**src/rtl/sevenseg_scan.sv**
```systemverilog
// sevenseg_scan: time-multiplexed seven-segment display driver.
//
// Scans DIGITS digits one slot at a time. Each slot lasts SCAN_DIV clocks,
// and the digit enable stays off for the first BLANK_CYC clocks of the slot
// so the previous digit's segment pattern cannot ghost onto the next digit.
// Each digit shows one hex nibble as abcdefg plus a decimal point.
// Loads go into a shadow buffer. The shadow is copied to the active buffer
// only on the frame boundary, which is the edge where the digit index wraps
// back to 0.
//
// Ports:
//   clk        system clock
//   rst_n      asynchronous active-low reset (release is synchronous)
//   load_i     one-cycle strobe, captures value_i/dp_i/blank_i into the shadow
//   value_i    hex nibble per digit, digit k = bits [4k+3:4k]
//   dp_i       decimal point per digit
//   blank_i    1 = digit k dark (segments/dp off, enable still scanned)
//   bright_i   (SEVENSEG_DIM_EN only) 4-bit brightness, 15 = full duty
//   seg_o      segments, bit6 = a ... bit0 = g (inverted when SEG_INV=1)
//   dp_o       decimal point (inverted when SEG_INV=1)
//   dig_o      one-hot digit enable (inverted when DIG_INV=1)
//   frame_o    one-cycle pulse while idx==0 and cnt==0 are first visible
//   pending_o  shadow holds data that has not been committed yet
//
// Optional feature macro: SEVENSEG_DIM_EN adds PWM dimming of the digit
// enable through bright_i. When the macro is undefined the display runs at
// full duty and there is no bright_i port.
//
// Output timing: every output is registered from (cnt, idx, active buffer),
// so the display lags the scan state by one clock. frame_o is registered
// from the frame-wrap condition, so it lines up with the internal state.

module sevenseg_scan #(
    parameter int DIGITS    = 4,
    parameter int SCAN_DIV  = 50000,
    parameter int BLANK_CYC = 2,
    parameter int SEG_INV   = 0,
    parameter int DIG_INV   = 1
) (
    input  logic                  clk,
    input  logic                  rst_n,
    input  logic                  load_i,
    input  logic [4*DIGITS-1:0]   value_i,
    input  logic [DIGITS-1:0]     dp_i,
    input  logic [DIGITS-1:0]     blank_i,
`ifdef SEVENSEG_DIM_EN
    input  logic [3:0]            bright_i,
`endif
    output logic [6:0]            seg_o,
    output logic                  dp_o,
    output logic [DIGITS-1:0]     dig_o,
    output logic                  frame_o,
    output logic                  pending_o
);

    localparam int CNT_W = (SCAN_DIV > 1) ? $clog2(SCAN_DIV) : 1;
    localparam int IDX_W = (DIGITS > 1) ? $clog2(DIGITS) : 1;

    localparam logic [CNT_W-1:0] CNT_LAST = CNT_W'(SCAN_DIV - 1);
    localparam logic [IDX_W-1:0] IDX_LAST = IDX_W'(DIGITS - 1);

    localparam logic SEG_POL = (SEG_INV != 0);
    localparam logic DIG_POL = (DIG_INV != 0);

    // Scan state
    logic [CNT_W-1:0]    cnt;
    logic [IDX_W-1:0]    idx;
    logic                pending;

    // Double buffer: shadow is written by loads, active drives the display
    logic [4*DIGITS-1:0] sh_val;
    logic [DIGITS-1:0]   sh_dp;
    logic [DIGITS-1:0]   sh_blank;
    logic [4*DIGITS-1:0] act_val;
    logic [DIGITS-1:0]   act_dp;
    logic [DIGITS-1:0]   act_blank;

    logic slot_wrap;
    logic frame_wrap;

    assign slot_wrap  = (cnt == CNT_LAST);
    assign frame_wrap = slot_wrap && (idx == IDX_LAST);

    // Prescaler, digit index, buffers and commit
    always_ff @(posedge clk or negedge rst_n) begin
        if (!rst_n) begin
            cnt       <= '0;
            idx       <= '0;
            pending   <= 1'b0;
            sh_val    <= '0;
            sh_dp     <= '0;
            sh_blank  <= '1;
            act_val   <= '0;
            act_dp    <= '0;
            act_blank <= '1;
        end else begin
            if (slot_wrap) begin
                cnt <= '0;
                if (idx == IDX_LAST) begin
                    idx <= '0;
                end else begin
                    idx <= idx + 1'b1;
                end
            end else begin
                cnt <= cnt + 1'b1;
            end

            // The commit reads the pre-edge shadow, so a load on the same
            // edge is held back for the next frame and keeps pending set.
            if (frame_wrap && pending) begin
                act_val   <= sh_val;
                act_dp    <= sh_dp;
                act_blank <= sh_blank;
            end

            if (load_i) begin
                sh_val   <= value_i;
                sh_dp    <= dp_i;
                sh_blank <= blank_i;
                pending  <= 1'b1;
            end else if (frame_wrap) begin
                pending  <= 1'b0;
            end
        end
    end

    // Anti-ghost window: the enable stays off during the first BLANK_CYC
    // cycles of every slot.
    logic in_window;
    generate
        if (BLANK_CYC == 0) begin : g_no_blank
            assign in_window = 1'b1;
        end else begin : g_blank
            assign in_window = (cnt >= CNT_W'(BLANK_CYC));
        end
    endgenerate

    logic duty_ok;
`ifdef SEVENSEG_DIM_EN
    logic [3:0] pwm;

    always_ff @(posedge clk or negedge rst_n) begin
        if (!rst_n) begin
            pwm <= 4'd0;
        end else begin
            pwm <= pwm + 4'd1;
        end
    end

    // bright_i=15 gives full duty; bright_i=0 gives 1/16 duty.
    assign duty_ok = (pwm <= bright_i);
`else
    assign duty_ok = 1'b1;
`endif

    function automatic logic [6:0] hex_to_seg(input logic [3:0] h);
        logic [6:0] s;
        case (h)
            4'h0: s = 7'b1111110;
            4'h1: s = 7'b0110000;
            4'h2: s = 7'b1101101;
            4'h3: s = 7'b1111001;
            4'h4: s = 7'b0110011;
            4'h5: s = 7'b1011011;
            4'h6: s = 7'b1011111;
            4'h7: s = 7'b1110000;
            4'h8: s = 7'b1111111;
            4'h9: s = 7'b1111011;
            4'hA: s = 7'b1110111;
            4'hB: s = 7'b0011111;
            4'hC: s = 7'b1001110;
            4'hD: s = 7'b0111101;
            4'hE: s = 7'b1001111;
            default: s = 7'b1000111;
        endcase
        return s;
    endfunction

    // Select the current digit from the active buffer, all active-high
    logic [3:0]        cur_val;
    logic              cur_dp;
    logic              cur_blank;
    logic [6:0]        seg_next;
    logic              dp_next;
    logic [DIGITS-1:0] dig_next;

    always_comb begin
        cur_val   = 4'd0;
        cur_dp    = 1'b0;
        cur_blank = 1'b1;
        dig_next  = '0;
        for (int k = 0; k < DIGITS; k++) begin
            if (idx == IDX_W'(k)) begin
                cur_val     = act_val[4*k +: 4];
                cur_dp      = act_dp[k];
                cur_blank   = act_blank[k];
                dig_next[k] = in_window && duty_ok;
            end
        end
        seg_next = cur_blank ? 7'd0 : hex_to_seg(cur_val);
        dp_next  = cur_dp && !cur_blank;
    end

    // Output register; polarity is applied only here
    always_ff @(posedge clk or negedge rst_n) begin
        if (!rst_n) begin
            seg_o   <= {7{SEG_POL}};
            dp_o    <= SEG_POL;
            dig_o   <= {DIGITS{DIG_POL}};
            frame_o <= 1'b0;
        end else begin
            seg_o   <= seg_next ^ {7{SEG_POL}};
            dp_o    <= dp_next ^ SEG_POL;
            dig_o   <= dig_next ^ {DIGITS{DIG_POL}};
            frame_o <= frame_wrap;
        end
    end

    assign pending_o = pending;

endmodule

```
**config.mk**
```make
export PLATFORM = ihp-sg13g2
export DESIGN_NAME = sevenseg_scan
export DESIGN_NICKNAME = d
export VERILOG_FILES = /design/src/rtl/sevenseg_scan.sv
export SDC_FILE = /design/constraint.sdc
export NUM_CORES = 1
export LEC_CHECK = 0
export BUFFER_PORTS_ARGS = -buffer_cell sg13g2_buf_1
export CAP_MARGIN = 0
export CORE_ASPECT_RATIO = 0.8
export CORE_MARGIN = 18
export CORE_UTILIZATION = 35
export DETAILED_ROUTE_END_ITERATION = 7
export SLEW_MARGIN = 10
export SYNTH_ARGS = -nofsm -noshare
export SYNTH_HDL_FRONTEND = slang
export SYNTH_SLANG_ARGS = --single-unit
```
**constraint.sdc**
```tcl
create_clock -name clk -period 2.7 [get_ports clk]
set_clock_uncertainty 0.05 [all_clocks]
set_input_delay 0.135 -clock clk [delete_from_list [all_inputs] [get_ports clk]]
set_output_delay 0.135 -clock clk [all_outputs]
set_load 0.05 [all_outputs]
```
Yosys cells after proc, flatten, opt, wreduce, memory -nomap -nowiden
Memories as Yosys holds them, arrays and structs flattened. Index checks and enable logic that the tools add are counted. W data, S select, Z words.

Add/subtract/negate cells: 2. Bitwise operators: 1. Equality and inequality tests: 4. Order comparisons: 1. Reduce and logical (&&, ||, !) cells: 6. Muxes and demuxes: 21.

Operators by type and width (count): $add A16 B1 Y16 const B (1); $eq A16 B16 Y1 const B (1); $ge A16 B2 Y1 const B (1); $mux W16 (1); $mux W4 (4); $mux W1 (14); $mux W7 (1); $eq A2 B2 Y1 const B (2); $not A4 Y4 (1); $logic_and A1 B1 Y1 (3); $add A2 B1 Y2 const B (1); $eq A2 B1 Y1 const B (1); $logic_not A2 Y1 (1); $mux W2 (1); $reduce_bool A2 Y1 (1); $logic_not A1 Y1 (1).

Logic and storage cells: 49. Bits in read-only memories: 112. Output and inout port bits: 14. Register bits after elaboration: 80. Input bits: 27. Memories: 1.

Memories: (no name shown) (depth 16, bits a word 7, rd ports 1, clocked after memory_dff 0, wr ports 0, RTL line 158) `case (h)`.

Longest topological paths before layout
Gate-level depths: netlist (run 1).

Word-level depth: 7. Mapped depth: 6. Mapped depth without buffers: 4.

Worst setup path before layout (run 1)
Ideal clock, no wire load.

Path kind: flip-flop to flip-flop. From: register cnt[10]. To: register act_blank[3]. Path buffers: 1. Data required time: 2528 ps. Setup slack: 1370 ps. Library setup time: 122 ps. Cell stages (with the launch flop): 6. Arrival: 1158 ps. Clock period less this slack: 1330 ps. Cell sequence: dfrbpq_1 nor4_2 nand2_2 nor4_2 buf_8 mux2_1.

Longest elaborated chain between the ends: 3.

RTL lines: start, declared (RTL line 66) `logic [CNT_W-1:0] cnt;`; start signal, assigned (RTL line 105) `cnt <= cnt + 1'b1;`; $eq A16 B16 Y1 (RTL line 81) `assign slot_wrap = (cnt == CNT_LAST);`; $logic_and A1 B1 Y1 (RTL line 82) `assign frame_wrap = slot_wrap && (idx == IDX_LAST);`; $logic_and A1 B1 Y1 (RTL line 110) `if (frame_wrap && pending) begin`; end signal, assigned (RTL line 113) `act_blank <= sh_blank;`; end, declared (RTL line 76) `logic [DIGITS-1:0] act_blank;`.

No other way between the ends. A chain may end at the register's enable or synchronous reset.

Final worst setup path (run 1)
From: register cnt[1]. To: register act_dp[0].

Longest elaborated chain between the ends: 3.

RTL lines: $eq A16 B16 Y1 (RTL line 81); $logic_and A1 B1 Y1 (RTL line 82); $logic_and A1 B1 Y1 (RTL line 110); end signal, assigned (RTL line 112) `act_dp <= sh_dp;`; end, declared (RTL line 75) `logic [DIGITS-1:0] act_dp;`.

No other way between the ends.

==> results of run 1 <==
-- final timing paths --
path,from,to,slack [ps],depth (start not counted)
max,cnt[1]$_DFF_PN0_,act_dp[0]$_DFFE_PN0P_,980,4
min,rst_n,sh_val[13]$_DFFE_PN0P_,60,1
max reg2reg,cnt[1]$_DFF_PN0_,act_dp[0]$_DFFE_PN0P_,980,4
min reg2reg,sh_blank[2]$_DFFE_PN1P_,sh_blank[2]$_DFFE_PN1P_,240,2
max in group asynchronous,rst_n,cnt[5]$_DFF_PN0_,1770,4
min in group clk,load_i,pending_o$_DFFE_PN0P_,150,3
-- flip-flops by register name, indices dropped and copies added (netlist names) --
| signal | cells |
|---|---|
| seg_o | 7 |
| dig_o | 4 |
| dp_o | 1 |
| frame_o | 1 |
| cnt | 16 |
| idx | 2 |
| act_blank | 4 |
| act_dp | 4 |
| act_val | 16 |
| sh_val | 16 |
| pending_o | 1 |
| sh_blank | 4 |
| sh_dp | 4 |
-- synth_stat cells (all sizes together), types with 2 or more instances --
cell     n
nor2    11
and2     4
mux4     6
nand3    6
nand4    6
and3     2
xor2     4
a21o     2
mux2    47
nand2   15
nor2b    4
nor3     7
o21ai   10
nand2b   2
inv     15
dfrbpq  80
xnor2   12
nor4     6
buf     12
a221oi   5
-- placed cells by master (no fill, tap or decap), types with 6 or more instances in the layout --
cell / instances
dfrbpq_1: 80
buf_1: 64
mux2_1: 43
dlygate4sd3_1: 24
buf_16: 16
inv_1: 15
nand2_1: 14
xnor2_1: 12
nor2_1: 11
o21ai_1: 10
nand4_1: 6
nand3_1: 6
nor3_1: 6
mux4_1: 6
-- cell type report --
type / count / area, um^2 / share of cell area (%)
multi-input combinational: 154 / 2166 / 27.87
sequential: 80 / 3919 / 50.42
clock buffer: 17 / 749.3 / 9.641
inverter: 15 / 81.65 / 1.050
timing repair buffer: 88 / 856.4 / 11.02
-- power by group through the flow --
| stage | Combinational (mW) | Sequential [mW] | Clock, mW |
|---|---|---|---|
| 2_1_floorplan | 0.0248 | 1.65 | 0 |
| 3_3_place_gp | 0.0534 | 1.65 | 0 |
| 3_5_place_dp | 0.0550 | 1.65 | 0 |
| 4_1_cts | 0.0758 | 1.64 | 1.27 |
| 5_1_grt | 0.0834 | 1.64 | 1.32 |
| 6_report | 0.0760 | 1.64 | 1.26 |
-- per-layer routing --
metal	GRT usage [%]	vias up	wire, um
Metal1	-	1176	-
Metal2	11.00	960	4892
Metal3	8.265	14	4604
Metal4	0	0	103
Metal5	0	-	0
-- metrics by stage --
| stage | cell area [um^2] | hold WS [ps] | instances | power [mW] | worst slack [ps] |
|---|---|---|---|---|---|
| 6_report | 7773 | 57.52 | 354 | 2.973 | 983.9 |
| 5_1_grt | 7773 | 65.82 | 354 | 3.046 | 847.5 |
| 2_1_floorplan | 6325 | 166.5 | 261 | 1.671 | 1370 |
| 3_5_place_dp | 6632 | 230.5 | 313 | 1.706 | 991.7 |
| 4_1_cts | 7773 | 61.49 | 354 | 2.983 | 984.6 |
| 3_3_place_gp | 6632 | 227.0 | 313 | 1.704 | 1061 |
-- cells by family (layout without fill, tap and decap cells) --
group,count (synthesis),in the layout
AOI/OAI and AO/OA,18,18
buffers and inverters,27,120
DFF,80,80
and+or+nand+nor,67,67
xor gates and xnor gates,16,16
muxes,53,53
==> flow_metrics.py, run 1 <==
metrics = {
    "run_status": {
        "status": "finished with violations",
        "violations": "max-fanout violations",
    },
    "placement": {
        "port_buffers": 40,
        "hpwlAfterDp_um": 6848,
        "gp_congestion": 0.4881,
    },
    "cts": {
        "path_clk_slew_ps": 30,
        "clk_latency_ps": 300,
        "cts.sink_count": 80,
        "cts_setup_buffers": 0,
        "htreeDepth": 4,
        "postCtsHoldBufs": 24,
        "cts_root_buffer": "buf_8",
        "clockBufferDepth": 2,
        "cts_tree": "built",
        "numCtsBuffers": 17,
        "post_cts_resized": 0,
    },
    "synth": {
        "synth_top_area_share_pct": 61.96,
        "synthMuxAreaShare_pct": 17.21,
        "synth_fp_nets": 288,
        "ys.flop_type": "dfrbpq_1",
        "synth.area.top_cells": "dfrbpq_1, mux2_1, mux4_1",
        "synth.avg_cell_area_um2": 24.23,
        "syn_inst": 261,
        "synth_top_area_cell": "dfrbpq_1",
        "synth_sequential_area_ratio_pct": 61.96,
        "syn_area_um2": 6325,
        "synth-seq-cells": 80,
        "synth-simple-area-share_pct": 10.24,
        "synth_compound_area_share_pct": 3.127,
        "synth_xor_area_share_pct": 3.672,
        "yosys_warnings": 1,
        "synth_cell_types": 31,
        "synth_comb_area_leader": "multiplexers",
    },
    "sta": {
        "drv_fanout": 1,
        "setup_viol": 0,
        "period_share_pct": 63.56,
        "finalSetupTns_ps": 0,
        "fin_crit_ps": 1716,
        "grt_setup_unrepaired": "no",
        "finalHoldViolCount": 0,
        "maxSlewHeadroom_pct": 81.53,
        "slew_viol_final": 0,
        "max_freq_ghz": 0.5827,
        "worst_pin_slew_ps": 463.2,
    },
    "global_route": {
        "grt_pass1_wl_um": 15420,
        "antenna_found_initial": 0,
        "grt_pass1_vias": 2354,
        "grt-ovfl-total": 0,
        "grt_util_all_layers_pct": 4.752,
        "grt_max_degree": 17,
    },
    "floorplan": {
        "die-area_um2": 29110,
        "die_h_um": 156.2,
        "start_util_pct": 36.04,
        "core.rowCount": 31,
        "dieWidth_um": 186.3,
        "core_area_um2": 17550,
        "taps": 0,
        "ioPinCount": 41,
    },
    "setup_path": {
        "cpMaxStageDelayCell": "nor4_2",
        "cp_max_fo": 8,
        "end_kind": "flip-flop",
        "startpoint_type": "flip-flop",
        "cp.required_ps": 2820,
        "critPathKind": "reg -> reg",
        "arrival_ps": 1840,
        "critPathBufInv": 1,
        "cp_slowest_stage_delay_ps": 440,
        "cp_top_family": "simple AND/OR/NAND/NOR gates",
        "cp_cell_sequence": "nand4_1 > nor4_2 > buf_1 > mux2_2",
    },
    "power": {
        "pwr-share-seq_pct": 55.1,
        "vdd_drop_max_v": 0.009717,
        "p_clk_share_pct": 42.4,
        "p_per_area_nw_per_um2": 382.5,
        "switching_share_pct": 14.02,
        "p_switching_mw": 0.4169,
        "p_comb_share_pct": 2.6,
        "p_int_mw": 2.556,
        "leakagePower_nw": 674.7,
    },
    "cells_and_area": {
        "drive_above_1_share_pct": 7.627,
        "nets": 383,
        "antenna-diode-count": 0,
        "n_fill_cell": 963,
        "areaGrowthSynthToFinish_pct": 22.89,
        "final_util_pct": 44.29,
    },
    "drt": {
        "wl_per_cell_um": 27.12,
        "ant_nets": 0,
        "drc": 0,
        "first_pass_iters": 4,
        "first_iter_violations": 73,
        "wl_um": 9601,
        "vias": 2150,
        "viasPerCell": 6.073,
    },
    "flow_run": {
        "max_cap_violations": 0,
    },
    "worst_hold_path": {
        "hp-class": "in -> async",
    },
}
No activity file was read; power rests on OpenSTA's default activity.
==> run 2: changes to the inputs <==
Clock period 2.7 ns to 1.7 ns, I/O delays scaled along.
==> run 2 against run 1 <==
Compared with the run above:
- the run still ends with max-fanout violations unresolved
- routed wire length fell by 2.1%
- sequential share of layout area fell by 0.48 points
- combinational power rose by 64%
- global-route usage barely moved
- clock power rose by 57%
- critical endpoint is now seg_o[6]$_DFF_PN0_
==> flow_metrics.py, run 2 (synthesis results as in run 1) <==
metrics = {
    "sta": {
        "setup_viol": 0,
        "finalHoldViolCount": 0,
        "slew_viol_final": 0,
        "max_freq_ghz": 0.6682,
        "holdWs_ps": 51.96,
        "finalSetupTns_ps": 0,
        "fin_crit_ps": 1497,
        "grt_setup_unrepaired": "no",
        "worst_pin_slew_ps": 349.0,
        "drv_fanout": 1,
        "maxSlewHeadroom_pct": 86.08,
        "period_share_pct": 88.03,
    },
    "global_route": {
        "grt_pass1_vias": 2443,
        "grt_pass1_wl_um": 15360,
        "grt_util_all_layers_pct": 4.721,
        "grt-ovfl-total": 0,
        "busiest_layer": "Metal2",
        "use_metal2_pct": 10.91,
        "antenna_found_initial": 0,
        "grt_max_degree": 17,
        "grtUsagemetal4_pct": 0,
        "use_metal3_pct": 8.228,
    },
    "cells_and_area": {
        "antenna-diode-count": 0,
        "areaGrowthSynthToFinish_pct": 24.07,
        "final_cells": 363,
        "layout_common_cells": "dfrbpq_1, buf_1, mux2_1",
        "layout_commonest_cell": "dfrbpq_1",
        "nets": 392,
        "drive_above_1_share_pct": 8.815,
        "finalInstanceArea_um2": 7847,
        "top_regs": "act_val x16, cnt x16, sh_val x16",
    },
    "power": {
        "vdd_drop_max_v": 0.007300,
        "total_power_mw": 4.707,
        "leakagePower_nw": 668.6,
        "p_per_area_nw_per_um2": 599.9,
    },
    "floorplan": {
        "die-area_um2": 29110,
        "start_util_pct": 36.04,
        "taps": 0,
        "dieWidth_um": 186.3,
        "die_h_um": 156.2,
        "ioPinCount": 41,
        "core_area_um2": 17550,
        "core.rowCount": 31,
    },
    "cts": {
        "cts_setup_buffers": 0,
        "clk_latency_ps": 290,
        "clockBufferDepth": 2,
        "cts_root_buffer": "buf_8",
        "numCtsBuffers": 17,
        "post_cts_resized": 0,
        "cts.sink_count": 80,
        "postCtsHoldBufs": 24,
        "cts_tree": "built",
        "path_clk_slew_ps": 30,
        "htreeDepth": 4,
    },
    "drt": {
        "wl_um": 9403,
        "first_iter_violations": 113,
        "viasPerCell": 6.077,
        "ant_nets": 0,
        "vias": 2206,
        "first_pass_iters": 4,
        "wl_per_cell_um": 25.90,
        "drc": 0,
    },
    "placement": {
        "hpwlAfterDp_um": 6918,
        "gp_congestion": 0.4804,
        "port_buffers": 40,
        "dpl.cell_count": 322,
        "post_dp_cell_area_um2": 6706,
    },
    "setup_path": {
        "cpMostUsedCell": "buf_1",
        "cp_max_fo": 8,
        "arrival_ps": 1590,
        "end_kind": "flip-flop",
        "critPathKind": "reg -> reg",
        "critPathBufInv": 2,
        "cp_cell_sequence": "buf_1 > mux4_1 > buf_1 > nor2b_1 > a221oi_1",
        "cp_top_family": "buffers and inverters",
        "cpMaxStageDelayCell": "mux4_1",
        "cp.required_ps": 1790,
        "startpoint_type": "flip-flop",
        "cp_slowest_stage_delay_ps": 330,
    },
    "flow_run": {
        "max_cap_violations": 0,
    },
    "run_status": {
        "status": "finished with violations",
        "violations": "max-fanout violations",
    },
    "worst_hold_path": {
        "hp-class": "in -> reg",
    },
}
==> run 2: cell types whose count changed in the layout (fill, tap and decap cells not counted) <==
| cell | before | now |
|---|---|---|
| buf_2 | 0 | 5 |
| buf_1 | 64 | 68 |
==> run 2: stage by stage <==
stage          worst slack [ps]  util [%]
2_1_floorplan             370.2         -
3_3_place_gp              263.5     38.21
3_5_place_dp              215.7     38.21
4_1_cts                   213.7     44.72
5_1_grt                   112.6     44.72
6_report                  203.5     44.72
==> run 2: worst reg2reg max path, stage delays in order, from the launching register on <==
cell      delay, ps
dfrbpq_1        320
buf_1           200
mux4_1          330
buf_1           170
nor2b_1         110
a221oi_1        160
==> run 2: metal layers <==
metal | vias up | wire [um]
Metal1 | 1197 | -
Metal2 | 981 | 4906
Metal3 | 28 | 4408
Metal4 | 0 | 88
Metal5 | - | 0
==> run 2: final cells by class <==
type                       instances  area, um^2
clock buffer                      17       749.3
inverter                          15       81.65
multi-input combinational        154        2166
timing repair buffer              97       930.8
sequential                        80        3919
fill                             969        9702
==> run 2: final timing paths <==
kind / cells past startpoint / start / slack (ps) / end
setup / recovery: 5 / idx[0]$_DFFE_PN0P_ / 200 / seg_o[6]$_DFF_PN0_
hold / removal: 2 / load_i / 50 / sh_val[9]$_DFFE_PN0P_
setup reg to reg: 5 / idx[0]$_DFFE_PN0P_ / 200 / seg_o[6]$_DFF_PN0_
hold reg to reg: 2 / sh_blank[1]$_DFFE_PN1P_ / 240 / sh_blank[1]$_DFFE_PN1P_
max in group asynchronous: 3 / rst_n / 1030 / cnt[8]$_DFF_PN0_
min in group asynchronous: 1 / rst_n / 70 / act_val[2]$_DFFE_PN0P_
==> run 2: where the power goes <==
| part | internal (mW) | switching (mW) |
|---|---|---|
| registers | 2.58 | 0.0184 |
| logic | 0.0752 | 0.0497 |
| clock network | 1.41 | 0.578 |
==> run 3: changes to the inputs <==
Settings changed: RECOVER_POWER set to 50.
==> run 3 against run 2 <==
Compared with the run above:
- the flow still finishes with violations (max-fanout violations)
- count of clock-buffer cells in the layout stayed put
- clock power about the same
- routed wire length increased by 0.21%
- power hardly changed
- sequential power is essentially flat
- flip-flop and latch count unchanged
- first-iteration DRC count down 9.7%
- worst hold slack is essentially flat
- global-route usage is the same
- die area unchanged
- non-clock buffer count unchanged
==> flow_metrics.py, run 3 (synthesis results as in run 1) <==
metrics = {
    "run_status": {
        "status": "finished with violations",
        "violations": "max-fanout violations",
    },
    "floorplan": {
        "die-area_um2": 29110,
        "dieWidth_um": 186.3,
        "core.rowCount": 31,
        "taps": 0,
        "ioPinCount": 41,
        "die_h_um": 156.2,
        "core_area_um2": 17550,
        "start_util_pct": 36.04,
    },
    "drt": {
        "first_pass_iters": 4,
        "route.metal4.wl_um": 86,
        "wl_per_cell_um": 25.96,
        "wl_um": 9423,
        "first_iter_violations": 102,
        "metal2_length_um": 4921,
        "viasPerCell": 6.088,
        "drc": 0,
        "vias": 2210,
        "ant_nets": 0,
        "wl_metal3_um": 4415,
    },
    "power": {
        "total_power_mw": 4.707,
        "vdd_drop_max_v": 0.007300,
        "leakagePower_nw": 668.5,
        "p_per_area_nw_per_um2": 599.9,
    },
    "sta": {
        "finalSetupTns_ps": 0,
        "setup_viol": 0,
        "grt_setup_unrepaired": "no",
        "worst_pin_slew_ps": 349.0,
        "max_freq_ghz": 0.6737,
        "period_share_pct": 87.31,
        "slew_viol_final": 0,
        "setup_ws_ps": 215.7,
        "finalHoldViolCount": 0,
        "drv_fanout": 1,
        "fin_crit_ps": 1484,
        "maxSlewHeadroom_pct": 86.08,
    },
    "placement": {
        "hpwlAfterDp_um": 6918,
        "dpl_worst_slack_ps": 215.7,
        "gp_congestion": 0.4804,
        "post_dp_cell_area_um2": 6706,
        "port_buffers": 40,
    },
    "worst_hold_path": {
        "hp-class": "in -> reg",
    },
    "global_route": {
        "grt_pass1_wl_um": 15360,
        "antenna_found_initial": 0,
        "grt_max_degree": 17,
        "grt_pass1_vias": 2443,
        "grt-ovfl-total": 0,
        "grt_util_all_layers_pct": 4.721,
    },
    "cells_and_area": {
        "layout_common_cells": "dfrbpq_1, buf_1, mux2_1",
        "n_fill_cell": 969,
        "final_util_pct": 44.71,
        "nets": 392,
        "areaGrowthSynthToFinish_pct": 24.04,
        "finalInstanceArea_um2": 7845,
        "layout_commonest_cell": "dfrbpq_1",
        "drive_above_1_share_pct": 8.540,
        "top_regs": "act_val x16, cnt x16, sh_val x16",
        "antenna-diode-count": 0,
    },
    "cts": {
        "cts_setup_buffers": 0,
        "cts_root_buffer": "buf_8",
        "clk_latency_ps": 290,
        "cts_tree": "built",
        "path_clk_slew_ps": 30,
        "htreeDepth": 4,
        "numCtsBuffers": 17,
        "post_cts_resized": 0,
        "cts.sink_count": 80,
        "clockBufferDepth": 2,
    },
    "setup_path": {
        "end_kind": "flip-flop",
        "cp_max_fo": 8,
        "startpoint_type": "flip-flop",
        "r2r_slack_ps": 220,
        "critPathKind": "reg -> reg",
        "cp.required_ps": 1790,
        "arrival_ps": 1580,
    },
    "flow_run": {
        "max_cap_violations": 0,
    },
}
-- run 3: critical path, stage by stage, from the launching register on --
cell,delay [ps]
dfrbpq_1,310
buf_1,190
mux4_1,330
buf_1,170
nor2b_1,110
a221oi_1,160
-- run 3: cell type report --
cell class | count | area, um^2 | area share (%)
Clock buffer | 17 | 749.3 | 9.551
Inverter | 15 | 81.65 | 1.041
Multi-Input combinational cell | 154 | 2166 | 27.61
Sequential cell | 80 | 3919 | 49.95
Timing Repair Buffer | 97 | 929.0 | 11.84
-- run 3: path summary, 6_finish.rpt --
check                                             start                 endpoint  depth (start not counted)
worst max-delay path                 idx[0]$_DFFE_PN0P_       seg_o[6]$_DFF_PN0_                          5
worst min-delay path                             load_i    sh_val[9]$_DFFE_PN0P_                          2
worst max register to register       idx[0]$_DFFE_PN0P_       seg_o[6]$_DFF_PN0_                          5
worst min register to register  sh_blank[1]$_DFFE_PN1P_  sh_blank[1]$_DFFE_PN1P_                          2
max in group asynchronous                         rst_n         cnt[8]$_DFF_PN0_                          3
min in group asynchronous                         rst_n   act_val[2]$_DFFE_PN0P_                          1
-- run 3: per-stage QoR --
stage          cells  hold WS [ps]
2_1_floorplan    261         116.5
3_5_place_dp     322         177.9
3_3_place_gp     322         177.7
4_1_cts          363         39.75
6_report         363         52.10
5_1_grt          363         56.57
-- run 3: metal layers --
layer | up-vias | GRT usage, % | part of all wire [%]
Metal1 | 1198 | - | -
Metal2 | 984 | 10.91 | 52
Metal3 | 28 | 8.228 | 47
Metal4 | 0 | 0 | 0.91
Metal5 | - | 0 | 0
-- run 3: power breakdown --
group | total [mW] | internal [mW] | switching (mW)
Combinational | 0.124 | 0.0749 | 0.0495
Sequential | 2.60 | 2.58 | 0.0184
Clock | 1.98 | 1.41 | 0.578
-- run 3: repair_timing --
action	CTS	global route
hold buffers	24	0
hold endpoints to repair	24	0
endpoints found under the setup margin	0	0
